$ cat config.mk
export PLATFORM = asap7
export DESIGN_NAME = controle_multiciclo
export DESIGN_NICKNAME = d
export VERILOG_FILES = /design/src/rtl/controle_pkg.sv /design/src/rtl/contador_espera.sv /design/src/rtl/controle_multiciclo.sv
export SDC_FILE = /design/constraint.sdc
export NUM_CORES = 1
export LEC_CHECK = 0
export ABC_AREA = 1
export BUFFER_PORTS_ARGS = -buffer_cell BUFx3_ASAP7_75t_R
export CAP_MARGIN = 10
export CORE_ASPECT_RATIO = 1.75
export CORE_UTILIZATION = 62
export CORNER = TC
export CTS_BUF_LIST = BUFx2_ASAP7_75t_R BUFx4_ASAP7_75t_R BUFx8_ASAP7_75t_R
export CTS_CLUSTER_DIAMETER = 25
export CTS_CLUSTER_SIZE = 20
export DETAILED_ROUTE_END_ITERATION = 8
export PLACE_DENSITY = 0.95
export SLEW_MARGIN = 40
export SYNTH_ARGS = -nofsm -noshare
export SYNTH_HDL_FRONTEND = slang
export SYNTH_SLANG_ARGS = --single-unit
$ cat constraint.sdc
# times in ps, capacitances in fF
create_clock -name clock -period 670 [get_ports clock]
set_clock_uncertainty 5 [all_clocks]
set_input_delay 134 -clock clock [delete_from_list [all_inputs] [get_ports clock]]
set_output_delay 134 -clock clock [all_outputs]
set_load 5 [all_outputs]
$ cat src/rtl/controle_pkg.sv
// Shared encodings for the multicycle control unit: FSM states, opcodes,
// ALU function codes and PC source selects.
package controle_pkg;

  typedef enum logic [3:0] {
    INICIO, BUSCA, DECOD, EXEC_R, EXEC_I, ESCREG, END_MEM,
    LER_MEM, ESC_MEM, DESVIO, SALTO, PARADO, ERRO
  } estado_t;

  localparam logic [2:0] OP_ADD  = 3'b000;
  localparam logic [2:0] OP_SLT  = 3'b001;
  localparam logic [2:0] OP_ADDI = 3'b010;
  localparam logic [2:0] OP_LW   = 3'b011;
  localparam logic [2:0] OP_SW   = 3'b100;
  localparam logic [2:0] OP_BEQ  = 3'b101;
  localparam logic [2:0] OP_J    = 3'b110;
  localparam logic [2:0] OP_HLT  = 3'b111;

  localparam logic [2:0] ULA_ADD = 3'b000;
  localparam logic [2:0] ULA_SUB = 3'b001;

  localparam logic [1:0] PC_MAIS1  = 2'b00;
  localparam logic [1:0] PC_DESVIO = 2'b01;
  localparam logic [1:0] PC_SALTO  = 2'b10;

  // States that own the shared memory port and are guarded by the wait counter.
  function automatic logic is_mem_state(input estado_t s);
    return (s == BUSCA) || (s == LER_MEM) || (s == ESC_MEM);
  endfunction

  // States whose cycles are accounted in the cycle counter.
  function automatic logic is_active_state(input estado_t s);
    return !((s == INICIO) || (s == PARADO) || (s == ERRO));
  endfunction

endpackage

$ cat src/rtl/contador_espera.sv
// Memory wait counter shared by the three memory states; flags a timeout on the
// MEM_TIMEOUT-th consecutive cycle without MemPronto.
module contador_espera #(
  parameter int MEM_TIMEOUT = 15
) (
  input  logic clk_i,
  input  logic rst_i,
  input  logic clear_i,
  input  logic enable_i,
  input  logic mem_pronto_i,
  output logic timeout_o
);

  localparam int W = $clog2(MEM_TIMEOUT + 1);

  logic [W-1:0] cnt_q;

  always_ff @(posedge clk_i) begin
    if (rst_i || clear_i) begin
      cnt_q <= '0;
    end else if (enable_i && !mem_pronto_i) begin
      cnt_q <= cnt_q + W'(1);
    end
  end

  // A completion on the last allowed cycle wins over the timeout.
  assign timeout_o = enable_i && !mem_pronto_i && (cnt_q == W'(MEM_TIMEOUT - 1));

endmodule

$ cat src/rtl/controle_multiciclo.sv
// Multicycle control FSM: sequences fetch/decode/execute/memory/writeback over a
// single shared memory port and counts fetched instructions and active cycles.
module controle_multiciclo
  import controle_pkg::*;
#(
  parameter int MEM_TIMEOUT = 15,
  parameter int CNT_WIDTH   = 16
) (
  input  logic                 clock,
  input  logic                 reset,
  input  logic [2:0]           OpCode,
  input  logic                 Zero,
  input  logic                 MemPronto,
  output logic                 MemReq,
  output logic                 IouD,
  output logic                 LerMem,
  output logic                 EscMem,
  output logic                 EscIR,
  output logic                 EscAB,
  output logic                 EscPC,
  output logic [1:0]           PCFonte,
  output logic                 RegDst,
  output logic                 RegFonte,
  output logic                 EscReg,
  output logic                 ULA1,
  output logic                 ULA2,
  output logic                 Beq,
  output logic                 Salto,
  output logic                 Set,
  output logic [2:0]           ULAOp,
  output logic                 Halt,
  output logic                 Erro,
  output logic [CNT_WIDTH-1:0] InstrCont,
  output logic [CNT_WIDTH-1:0] CicloCont,
  output logic [3:0]           estado_o
);

  // Memory handshake: MemReq stays high for the whole memory state; the rising
  // edge that samples MemPronto=1 completes the access and leaves the state.
  // MemPronto seen in any other state is ignored.

  estado_t                estado_q, estado_d;
  logic [2:0]             op_q;
  logic [CNT_WIDTH-1:0]   instr_q, ciclo_q;
  logic                   espera_timeout;

  contador_espera #(.MEM_TIMEOUT(MEM_TIMEOUT)) u_espera (
    .clk_i        (clock),
    .rst_i        (reset),
    .clear_i      (estado_d != estado_q),
    .enable_i     (is_mem_state(estado_q)),
    .mem_pronto_i (MemPronto),
    .timeout_o    (espera_timeout)
  );

  always_comb begin
    estado_d = estado_q;
    case (estado_q)
      INICIO:  estado_d = BUSCA;
      BUSCA:   if (MemPronto) estado_d = DECOD;
               else if (espera_timeout) estado_d = ERRO;
      DECOD: begin
        case (OpCode)
          OP_ADD, OP_SLT: estado_d = EXEC_R;
          OP_ADDI:        estado_d = EXEC_I;
          OP_LW, OP_SW:   estado_d = END_MEM;
          OP_BEQ:         estado_d = DESVIO;
          OP_J:           estado_d = SALTO;
          default:        estado_d = PARADO;
        endcase
      end
      EXEC_R, EXEC_I: estado_d = ESCREG;
      ESCREG:  estado_d = BUSCA;
      END_MEM: estado_d = (op_q == OP_LW) ? LER_MEM : ESC_MEM;
      LER_MEM: if (MemPronto) estado_d = ESCREG;
               else if (espera_timeout) estado_d = ERRO;
      ESC_MEM: if (MemPronto) estado_d = BUSCA;
               else if (espera_timeout) estado_d = ERRO;
      DESVIO, SALTO: estado_d = BUSCA;
      PARADO:  estado_d = PARADO;
      ERRO:    estado_d = ERRO;
      default: estado_d = INICIO;
    endcase
  end

  always_ff @(posedge clock) begin
    if (reset) begin
      estado_q <= INICIO;
      op_q     <= OP_ADD;
      instr_q  <= '0;
      ciclo_q  <= '0;
    end else begin
      estado_q <= estado_d;
      // IR is stable from DECOD on; holding a copy keeps later states self-contained.
      if (estado_q == DECOD) op_q <= OpCode;
      if ((estado_q == BUSCA) && MemPronto) instr_q <= instr_q + CNT_WIDTH'(1);
      if (is_active_state(estado_q)) ciclo_q <= ciclo_q + CNT_WIDTH'(1);
    end
  end

  always_comb begin
    MemReq   = 1'b0;
    IouD     = 1'b0;
    LerMem   = 1'b0;
    EscMem   = 1'b0;
    EscIR    = 1'b0;
    EscAB    = 1'b0;
    EscPC    = 1'b0;
    PCFonte  = PC_MAIS1;
    RegDst   = 1'b0;
    RegFonte = 1'b0;
    EscReg   = 1'b0;
    ULA1     = 1'b0;
    ULA2     = 1'b0;
    Beq      = 1'b0;
    Salto    = 1'b0;
    Set      = 1'b0;
    ULAOp    = ULA_ADD;
    Halt     = 1'b0;
    Erro     = 1'b0;
    case (estado_q)
      BUSCA: begin
        MemReq = 1'b1;
        LerMem = 1'b1;
        EscIR  = MemPronto;
        EscPC  = MemPronto;
      end
      DECOD:   EscAB = 1'b1;
      EXEC_R:  ULAOp = (op_q == OP_SLT) ? ULA_SUB : ULA_ADD;
      EXEC_I:  ULA2  = 1'b1;
      ESCREG: begin
        EscReg   = 1'b1;
        RegDst   = (op_q == OP_ADDI) || (op_q == OP_LW);
        RegFonte = (op_q == OP_LW);
        Set      = (op_q == OP_SLT);
      end
      END_MEM: ULA2 = 1'b1;
      LER_MEM: begin
        MemReq = 1'b1;
        IouD   = 1'b1;
        LerMem = 1'b1;
      end
      ESC_MEM: begin
        MemReq = 1'b1;
        IouD   = 1'b1;
        EscMem = 1'b1;
      end
      DESVIO: begin
        ULAOp   = ULA_SUB;
        Beq     = 1'b1;
        EscPC   = Zero;
        PCFonte = PC_DESVIO;
      end
      SALTO: begin
        Salto   = 1'b1;
        EscPC   = 1'b1;
        PCFonte = PC_SALTO;
      end
      PARADO:  Halt = 1'b1;
      ERRO:    Erro = 1'b1;
      default: ;
    endcase
  end

  assign InstrCont = instr_q;
  assign CicloCont = ciclo_q;
  assign estado_o  = estado_q;

endmodule

======== Word level (Yosys, flattened, before mapping) ========
Index checks and enable logic that the tools add are counted.
storage, ports and cells
  register bits after elaboration ......... 43
  logic and storage cells ................. 77
  output and inout bits ................... 58
operators by class
  add/subtract/negate cells ............... 3
  multiplexer cells ....................... 26
  reduce and logical (&&, ||, !) cells .... 20
  equal/unequal tests ..................... 23
operators with widths
  cell                                                             count
  4-bit case mux with 9 select lines                               1
  16-bit by 1-bit adder with 16-bit output, second input constant  2
  4-bit == test, second input constant                             6
  4-bit 2-to-1 mux                                                 5
  4-bit case mux with 5 select lines                               1
  4-bit by 3-bit == test with 1-bit output, second input constant  4
  1-bit 2-to-1 mux                                                 16
  3-bit by 2-bit == test with 1-bit output, second input constant  4
  2-bit OR reduction                                               6
  3-bit == test, second input constant                             3
  4-bit by 2-bit == test with 1-bit output, second input constant  2
  3-bit by 1-bit == test with 1-bit output, second input constant  2
  1-bit logical OR                                                 6
  4-bit by 1-bit adder with 4-bit output, second input constant    1
  4-bit by 1-bit == test with 1-bit output, second input constant  1
  4-bit zero test                                                  1
  4-bit != test                                                    1
  2-bit case mux with 2 select lines                               1
  4-bit OR reduction                                               1
  1-bit logical AND                                                3
  3-bit zero test                                                  1
  1-bit case mux with 3 select lines                               1
  3-bit OR reduction                                               1
  1-bit case mux with 2 select lines                               1
  1-bit zero test                                                  1

======== Depth between registers and ports, before layout ========
Gate-level depths: netlist of the first run.
  word-level depth ........................ 10
  depth in mapped cells ................... 12

======== By module ========
A second synthesis of the first run with hierarchy kept.
second synthesis, totals
  cell total of the unflattened synthesis .. 367
  area, all modules ....................... 43.332 um2
modules (own cells, without submodules)
  module               times used  cells each  area each (um2)  sequential area each (um2)
  controle_multiciclo  1           339         39.556           11.372
  contador_espera      1           28          3.776            1.166

======== Least setup slack after synthesis of the first run ========
No wires, ideal clock.
  kind .................................... register to output
  start point ............................. register estado_q[0], in the netlist estado_o[0]
  end point ............................... output EscPC
  data arrival time ....................... 229.0 ps
  setup slack ............................. 302.0 ps
  path buffers ............................ 0
  data required time ...................... 531.0 ps
  cell stages (with the launch flop) ...... 5
  cells stage by stage .................... DFFHQNx1 -> INVx6 -> NAND2x2 -> NOR2x1 -> AO221x1
between the ends
  word-level cells in the longest chain between the ends .. 2
  elaborated cells on any way between the ends .. 4
  classes of those cells .................. eq/ne (3); mux (1)
RTL lines
  item                                                                       line                        text
  start: declaration                                                         controle_multiciclo.sv:42   estado_t estado_q, estado_d;
  start signal: assignment                                                   controle_multiciclo.sv:93   estado_q <= estado_d;
  4-bit == test or 4-bit by 1-bit == test with 1-bit output (tied branches)  controle_multiciclo.sv:121  case (estado_q)
  1-bit case mux with 3 select lines (*)                                     controle_multiciclo.sv:121
  end: declaration                                                           controle_multiciclo.sv:20   output logic EscPC,
Every way passes the cells marked *; elsewhere a longest branch is shown, timed or not.

======== Worst setup path in the final report of the first run ========
  start point ............................. register estado_q[3], in the netlist estado_o[3]
  end point ............................... output EscIR
between the ends
  word-level cells in the longest chain between the ends .. 2
RTL lines
  item                                      line                        text
  4-bit by 1-bit == test with 1-bit output  controle_multiciclo.sv:121
  1-bit 2-to-1 mux                          controle_multiciclo.sv:121
  end: declaration                          controle_multiciclo.sv:18   output logic EscIR,
No other way between the ends.

==> impl_metrics.ini, run 1 <==
[global_route]
track_usage_pct = 9.55
grt_max_degree = 28
grt-ovfl-total = 0
grt_pass1_wl_um = 1310
grt_pass1_vias = 3018

[yosys]
synth_async_sr_flop_share_pct = 0
synth_ff_type = DFFHQNx1
syn_area_per_cell_um2 = 0.121
ys_warn_count = 1
yosysSeqAreaShare_pct = 29.0
synthesis.area_um2 = 43.2
ys_seq_elements = 43
synthCells = 358
ys_types = 37

[timing]
finalSetupTns_ps = 0
hold_viol_final = 0
setup_viol = 0
slew_violations = 0
fin_crit_sh_pct = 68.4
whs_ps = 55.3
fin_crit_ps = 458
rsz0062_at_grt = false
max_freq_ghz = 2.18
tightest_slew_ps = 110
relSlewSlack_pct = 65.5

[job]
max_cap_violations = 0

[clocking]
post_cts_resized = 0
cts.sinks = 43
tritoncts = built
clock_latency_ps = 59
htreeDepth = 2
cts_buffers = 5
cts_root_buf = BUFx4
cts_setup_buffers = 0
cts_buffer_depth = 2
cts-hold-fix-buffers = 0
clkTransAtPathRegs_ps = 26

[finish]
final_area_um2 = 50.4
final_util_pct = 74.5
drive_gt1_share_pct = 32.7
multi_input_area_um2 = 26.0
fillers = 375
nets = 422
diodes = 0
area_growth_syn_to_layout_pct = 16.7
seq_area_um2 = 12.5

[placed_design]
gp_congestion = 0.587
dpl.hpwl_um = 667
place.port_buffers = 61
postPlaceCellArea_um2 = 49.6

[hold_path]
hold_class = reg2reg
hold_end = InstrCont[5]
min_from = InstrCont[5]
hold_depth = 1

[floorplan]
dieWidth_um = 8.31
fp.dieArea_um2 = 108
core_um2 = 67.7
io_pins = 65
die_y_um = 13.0
fp-row-count = 40
initial_core_util_pct = 63.8

[routing]
first_iter_violations = 48
via_per_inst = 5.96
wl_per_cell_um = 1.62
first_pass_iters = 4
ant_nets = 0
wl_um = 802
drc = 0
num_vias = 2955

[worst_setup_path]
startpoint_type = register
path_class = reg2out
r2r_start = estado_o[2]
cp.arrival_ps = 319
worst-path-max-fanout = 6
r2r_cells = 11
reg2reg_slack_ps = 317
crit_required_ps = 531
rr_endpoint = CicloCont[4]
end_kind = primary output

[power]
p_leak_uw = 0.0479
ir_drop_uv = 1230
powerDensity_nw_per_um2 = 4720

[status]
status = complete, no violations
==> Yosys cell counts, types with 11 or more instances <==
library cell	count	area, um2
AOI21x1	17	1.98
AND3x1	25	2.19
DFFHQNx1	43	12.5
INVx1	61	2.67
NOR2x1	40	3.50
OAI21x1	12	1.40
NAND2x2	11	1.60
AO21x1	11	0.962
AND2x2	11	0.962
NOR2x2	11	1.60
NAND2x1	44	3.85
==> layout by cell type, fill, tap and decap left out, drive strengths merged <==
cell,instances
XNOR2,1
AOI21,17
OAI21,12
AOI22,1
AND3,26
OA21,10
AO21,11
OR3,1
AO221,1
OA211,1
INV,71
OR2,1
XOR2,3
NOR2,51
AND4,1
DFFHQN,43
NAND3,12
NAND2,55
NOR3,13
TIELO,3
OR4,3
BUF,66
AND2,13
==> worst max-delay path by stage <==
stage                 from                end  slack [ps]  cells after the start
2_1_floorplan  estado_o[0]              EscPC         302                      4
3_3_place_gp         reset  u_espera.cnt_q[0]         280                      6
3_5_place_dp   estado_o[3]              EscIR         279                      5
4_1_cts        estado_o[3]              EscIR         212                      5
5_1_grt        estado_o[3]              EscIR         201                      5
6_report       estado_o[3]              EscIR         212                      5
==> final cells by class <==
cell class	count	share of cell area (%)
Inverter	68	6.51
Clock buffer	5	1.01
Tap cell	80	4.63
Multi-Input combinational cell	233	51.6
Sequential cell	43	24.9
Tie cell	3	0.260
Timing Repair Buffer	61	10.6
Clock inverter	3	0.463
==> flip-flops by register name (all words and copies together) (netlist names) <==
signal / count
u_espera.cnt_q: 4
InstrCont: 16
CicloCont: 16
op_q: 3
estado_o: 4
==> critical path, stage by stage (launching register included) <==
cell and delay, ps:
DFFHQNx1 94, NAND2x2 47, NOR2x2 40, NAND2x2 31, INVx1 18, BUFx3 27
==> kinds of logic (layout without fill, tap and decap cells) <==
group                  count (synthesis)  count (layout)  synth area share, %
other                                  1               3                0.101
AO/OA/AOI/OAI                         53              53                 13.4
flip-flops                            43              43                 29.0
AND/OR/NAND/NOR                      176             176                 45.4
buffers and inverters                 81             137                 10.6
XOR/XNOR                               4               4                 1.49
==> through the flow <==
stage | setup WS [ps] | cells | total power, uW
after floorplan | 302 | 360 | 182
after global placement | 280 | 488 | 197
after detailed placement | 279 | 488 | 198
after CTS | 212 | 496 | 239
after global routing | 201 | 496 | 245
final | 212 | 496 | 238
==> power breakdown <==
part	internal (uW)	total [uW]	switching, uW
clock network	15.5	42.7	27.1
registers	84.2	92.7	8.54
logic	33.1	102	69.1
==> layer usage <==
| metal | track usage, % | routed length [um] | up-vias |
|---|---|---|---|
| M7 | 0 | 0 | - |
| M2 | 15.8 | 235 | 1564 |
| M4 | 3.14 | 59 | 47 |
| M3 | 23.4 | 468 | 132 |
| M1 | - | - | 1212 |
| M6 | 0 | 0 | 0 |
| M5 | 3.46 | 39 | 0 |
Power figures use the tool's default switching activity.
==> inputs of run 2 (changes only) <==
--- a/config.mk
+++ b/config.mk
@@ -9,13 +9,13 @@
 export BUFFER_PORTS_ARGS = -buffer_cell BUFx3_ASAP7_75t_R
 export CAP_MARGIN = 10
 export CORE_ASPECT_RATIO = 1.75
-export CORE_UTILIZATION = 62
+export CORE_UTILIZATION = 52
 export CORNER = TC
 export CTS_BUF_LIST = BUFx2_ASAP7_75t_R BUFx4_ASAP7_75t_R BUFx8_ASAP7_75t_R
 export CTS_CLUSTER_DIAMETER = 25
 export CTS_CLUSTER_SIZE = 20
 export DETAILED_ROUTE_END_ITERATION = 8
-export PLACE_DENSITY = 0.95
+export PLACE_DENSITY = 0.91
 export SLEW_MARGIN = 40
 export SYNTH_ARGS = -nofsm -noshare
 export SYNTH_HDL_FRONTEND = slang
==> constraint.sdc (replaced) <==
# times in ps, capacitances in fF
create_clock -name clock -period 400 [get_ports clock]
set_clock_uncertainty 5 [all_clocks]
set_input_delay 80 -clock clock [delete_from_list [all_inputs] [get_ports clock]]
set_output_delay 80 -clock clock [all_outputs]
set_load 5 [all_outputs]
==> impl_metrics.ini, run 2 (same netlist as run 1, synthesis figures left out) <==
[routing]
wl_um = 755
num_vias = 2922
first_iter_violations = 36
wl_per_cell_um = 1.49
drc = 0
via_per_inst = 5.77
first_pass_iters = 2
ant_nets = 0

[floorplan]
dieWidth_um = 8.89
io_pins = 65
fp.dieArea_um2 = 125
fp-row-count = 44
initial_core_util_pct = 53.0
die_y_um = 14.1
core_um2 = 81.5

[power]
power_frac_seq_pct = 38.8
p_clk_share_pct = 18.7
finalPower_uw = 401
powerDensity_nw_per_um2 = 7890
power.switching_uw = 172
switching_share_pct = 42.7
p_comb_share_pct = 42.5
p_leak_uw = 0.0484
ir_drop_uv = 2410
p_int_uw = 230

[global_route]
grt_pass1_vias = 2969
track_usage_pct = 7.97
grt_max_degree = 16
grt_pass1_wl_um = 1290
grt-ovfl-total = 0

[placed_design]
gp_congestion = 0.552
dp.cells = 498
dpl.hpwl_um = 639
place.port_buffers = 61
place_ws_ps = 50.0
postPlaceCellArea_um2 = 50.0

[timing]
fin_crit_sh_pct = 97.4
setup_viol = 0
slew_violations = 0
worst_slack_ps = 10.4
rsz0062_at_grt = false
relSlewSlack_pct = 71.3
max_freq_ghz = 2.57
fin_crit_ps = 390
finalSetupTns_ps = 0
tightest_slew_ps = 91.8
hold_viol_final = 0

[worst_setup_path]
worst-path-buf-inv = 2
end_kind = primary output
startpoint_type = register
crit_path_frequent_cell = NAND2x2
slowest_stage = DFFHQNx1
worst_path_largest_cell_delay_ps = 89
cp_cell_sequence = NAND2x2 > NOR2x2 > NAND2x2 > INVx1 > BUFx3
cpLargestDelayFamily = simple AND/OR/NAND/NOR gates
worst-path-max-fanout = 6
reg2reg_slack_ps = 53
cp.arrival_ps = 305
crit_required_ps = 315
path_class = reg2out

[finish]
drive_gt1_share_pct = 33.5
most-common-layout-cells = 63 x BUFx3, 61 x INVx1, 44 x NAND2x1
nets = 424
final_area_um2 = 50.9
layout.cells.non_filler = 506
area_growth_syn_to_layout_pct = 17.9
diodes = 0
final_common_cell = BUFx3

[clocking]
cts.sinks = 43
cts-hold-fix-buffers = 0
post_cts_resized = 1
cts_root_buf = BUFx4
tritoncts = built
cts_setup_buffers = 0
clock_latency_ps = 57
htreeDepth = 2
cts_buffer_depth = 2
cts_buffers = 5
clkTransAtPathRegs_ps = 25

[hold_path]
hold_class = in2reg

[job]
max_cap_violations = 0

[status]
status = complete, no violations
==> run 2: final timing paths <==
path | startpoint | end | depth (start not counted)
setup / recovery | estado_o[1] | EscIR | 5
setup reg to reg | estado_o[1] | CicloCont[4] | 11
hold reg to reg | InstrCont[5] | InstrCont[5] | 1
hold / removal | OpCode[0] | op_q[0] | 2
==> run 2: final cells by class <==
class / count / area, um2
Tie cell: 3 / 0.131
Fill cell: 428 / 30.6
Multi-Input combinational cell: 233 / 26.0
Clock inverter: 2 / 0.131
Inverter: 68 / 3.27
Timing Repair Buffer: 63 / 5.51
Tap cell: 88 / 2.57
Clock buffer: 6 / 0.685
Sequential cell: 43 / 12.6
==> run 2: per-layer routing <==
metal / global-route usage [%] / wire [um] / vias up / part of all wire [%]
M7: 0 / 0 / - / 0
M6: 0 / 0 / 0 / 0
M5: 3.04 / 33 / 0 / 4.4
M4: 2.77 / 58 / 39 / 7.7
M3: 18.2 / 415 / 125 / 55
M2: 14.3 / 248 / 1541 / 33
M1: - / - / 1217 / -
==> run 2: through the flow <==
step | hold slack [ps] | util [%]
2_1_floorplan | 53.2 | -
6_report | 40.2 | 62.5
3_5_place_dp | 55.3 | 61.4
5_1_grt | 38.0 | 62.5
4_1_cts | 38.4 | 62.4
3_3_place_gp | 55.4 | 61.4
==> run 2: power groups by stage <==
stage | clock network [uW] | logic (uW) | registers (uW)
after global routing | 79.9 | 178 | 156
after CTS | 76.2 | 172 | 155
after detailed placement | 0 | 172 | 161
after floorplan | 0 | 149 | 156
after global placement | 0 | 170 | 161
final | 75.1 | 170 | 156
==> inputs of run 3 (changes only) <==
==> constraint.sdc (replaced) <==
# times in ps, capacitances in fF
create_clock -name clock -period 400 [get_ports clock]
set_clock_uncertainty 5 [all_clocks]
set_input_delay 40 -clock clock [delete_from_list [all_inputs] [get_ports clock]]
set_output_delay 40 -clock clock [all_outputs]
set_load 5 [all_outputs]
==> impl_metrics.ini, run 3 (same netlist as run 1, synthesis figures left out) <==
[finish]
most-common-layout-cells = 62 x BUFx3, 61 x INVx1, 44 x NAND2x1
final_common_cell = BUFx3
layout.cells.non_filler = 507
area_growth_syn_to_layout_pct = 17.7
drive_gt1_share_pct = 32.9
diodes = 0
nets = 425
fillers = 437

[floorplan]
core_um2 = 81.5
io_pins = 65
dieWidth_um = 8.89
fp.dieArea_um2 = 125
die_y_um = 14.1
initial_core_util_pct = 53.0
fp-row-count = 44

[power]
powerDensity_nw_per_um2 = 7750
ir_drop_uv = 1980
p_leak_uw = 0.0481

[routing]
wl_per_cell_um = 1.46
ant_nets = 0
num_vias = 2910
drc = 0
via_per_inst = 5.74
wl_um = 742
routedLengthm2_um = 245
first_pass_iters = 3
first_iter_violations = 12
wl_m3_um = 410
route.m4.wl_um = 58

[timing]
finalSetupTns_ps = 0
max_freq_ghz = 2.76
tightest_slew_ps = 113
rsz0062_at_grt = false
slew_violations = 0
setup_viol = 0
whs_ps = 4.98
fin_crit_sh_pct = 90.5
fin_crit_ps = 362
relSlewSlack_pct = 64.7
hold_viol_final = 0

[clocking]
clock_latency_ps = 57
cts_setup_buffers = 0
cts-hold-fix-buffers = 1
tritoncts = built
cts_buffer_depth = 2
cts_buffers = 5
htreeDepth = 2
cts.sinks = 43
post_cts_resized = 0
clkTransAtPathRegs_ps = 25
cts_root_buf = BUFx4

[status]
status = complete, no violations

[hold_path]
hold_class = in2reg
hold_depth = 2

[worst_setup_path]
r2r_cells = 11
path_class = reg2out
reg2reg_slack_ps = 51
crit_required_ps = 355
end_kind = primary output
startpoint_type = register
cp.arrival_ps = 317
worst-path-max-fanout = 6

[placed_design]
dpl.hpwl_um = 630
place.port_buffers = 61
gp_congestion = 0.552
dp.cells = 497

[global_route]
grt-ovfl-total = 0
grt_max_degree = 15
grt_pass1_wl_um = 1260
track_usage_pct = 7.80
grt_pass1_vias = 2948

[job]
max_cap_violations = 0
## run 3: cell count changes in the layout (fill, tap and decap cells not counted)
cell,delta
INVx3,-1
BUFx2,+3
INVx4,+1
BUFx8,-1
BUFx3,-1
DFFHQNx2,-3
DFFHQNx1,+3
## run 3: stage by stage
| stage | utilization [%] | total power, uW | area (um2) | setup slack, ps |
|---|---|---|---|---|
| finish | 62.4 | 394 | 50.8 | 38.0 |
| global route | 62.4 | 407 | 50.8 | 23.0 |
| CTS | 62.3 | 397 | 50.8 | 36.8 |
| detailed placement | 61.3 | 332 | 50.0 | 49.9 |
| global placement | 61.3 | 331 | 50.0 | 56.7 |
| floorplan | - | 305 | 43.3 | 75.4 |
## run 3: routing by layer
layer  global-route usage (%)  vias to the layer above  share of wire (%)
M3                       18.0                      112                 55
M5                       2.81                        0                3.6
M7                          0                        -                  0
M6                          0                        0                  0
M1                          -                     1219                  -
M4                       2.94                       34                7.8
M2                       13.7                     1545                 33
## run 3: cell type report
cell class	count	area, um2	share of cell area [%]
Multi-Input combinational cell	233	26.0	51.2
Sequential cell	43	12.5	24.7
Timing Repair Buffer	64	5.57	11.0
Inverter	68	3.27	6.43
Tap cell	88	2.57	5.05
Clock buffer	6	0.583	1.15
Clock inverter	2	0.146	0.287
Tie cell	3	0.131	0.258
## run 3: worst paths after layout
kind / startpoint / end
min reg2reg: InstrCont[5] / InstrCont[5]
max: estado_o[3] / EscIR
max reg2reg: estado_o[2] / CicloCont[4]
min: reset / CicloCont[13]
## run 3: worst max-delay path, stage by stage, from the launching register on
cell and delay [ps]:
DFFHQNx1 93, NAND2x2 46, NOR2x2 38, NAND2x2 32
INVx1 19, BUFx3 27
## run 3: power breakdown
part	internal (uW)	switching (uW)	total, uW
combinational	55.7	114	170
clock	27.0	41.4	68.4
sequential	141	14.2	155
total	224	170	394
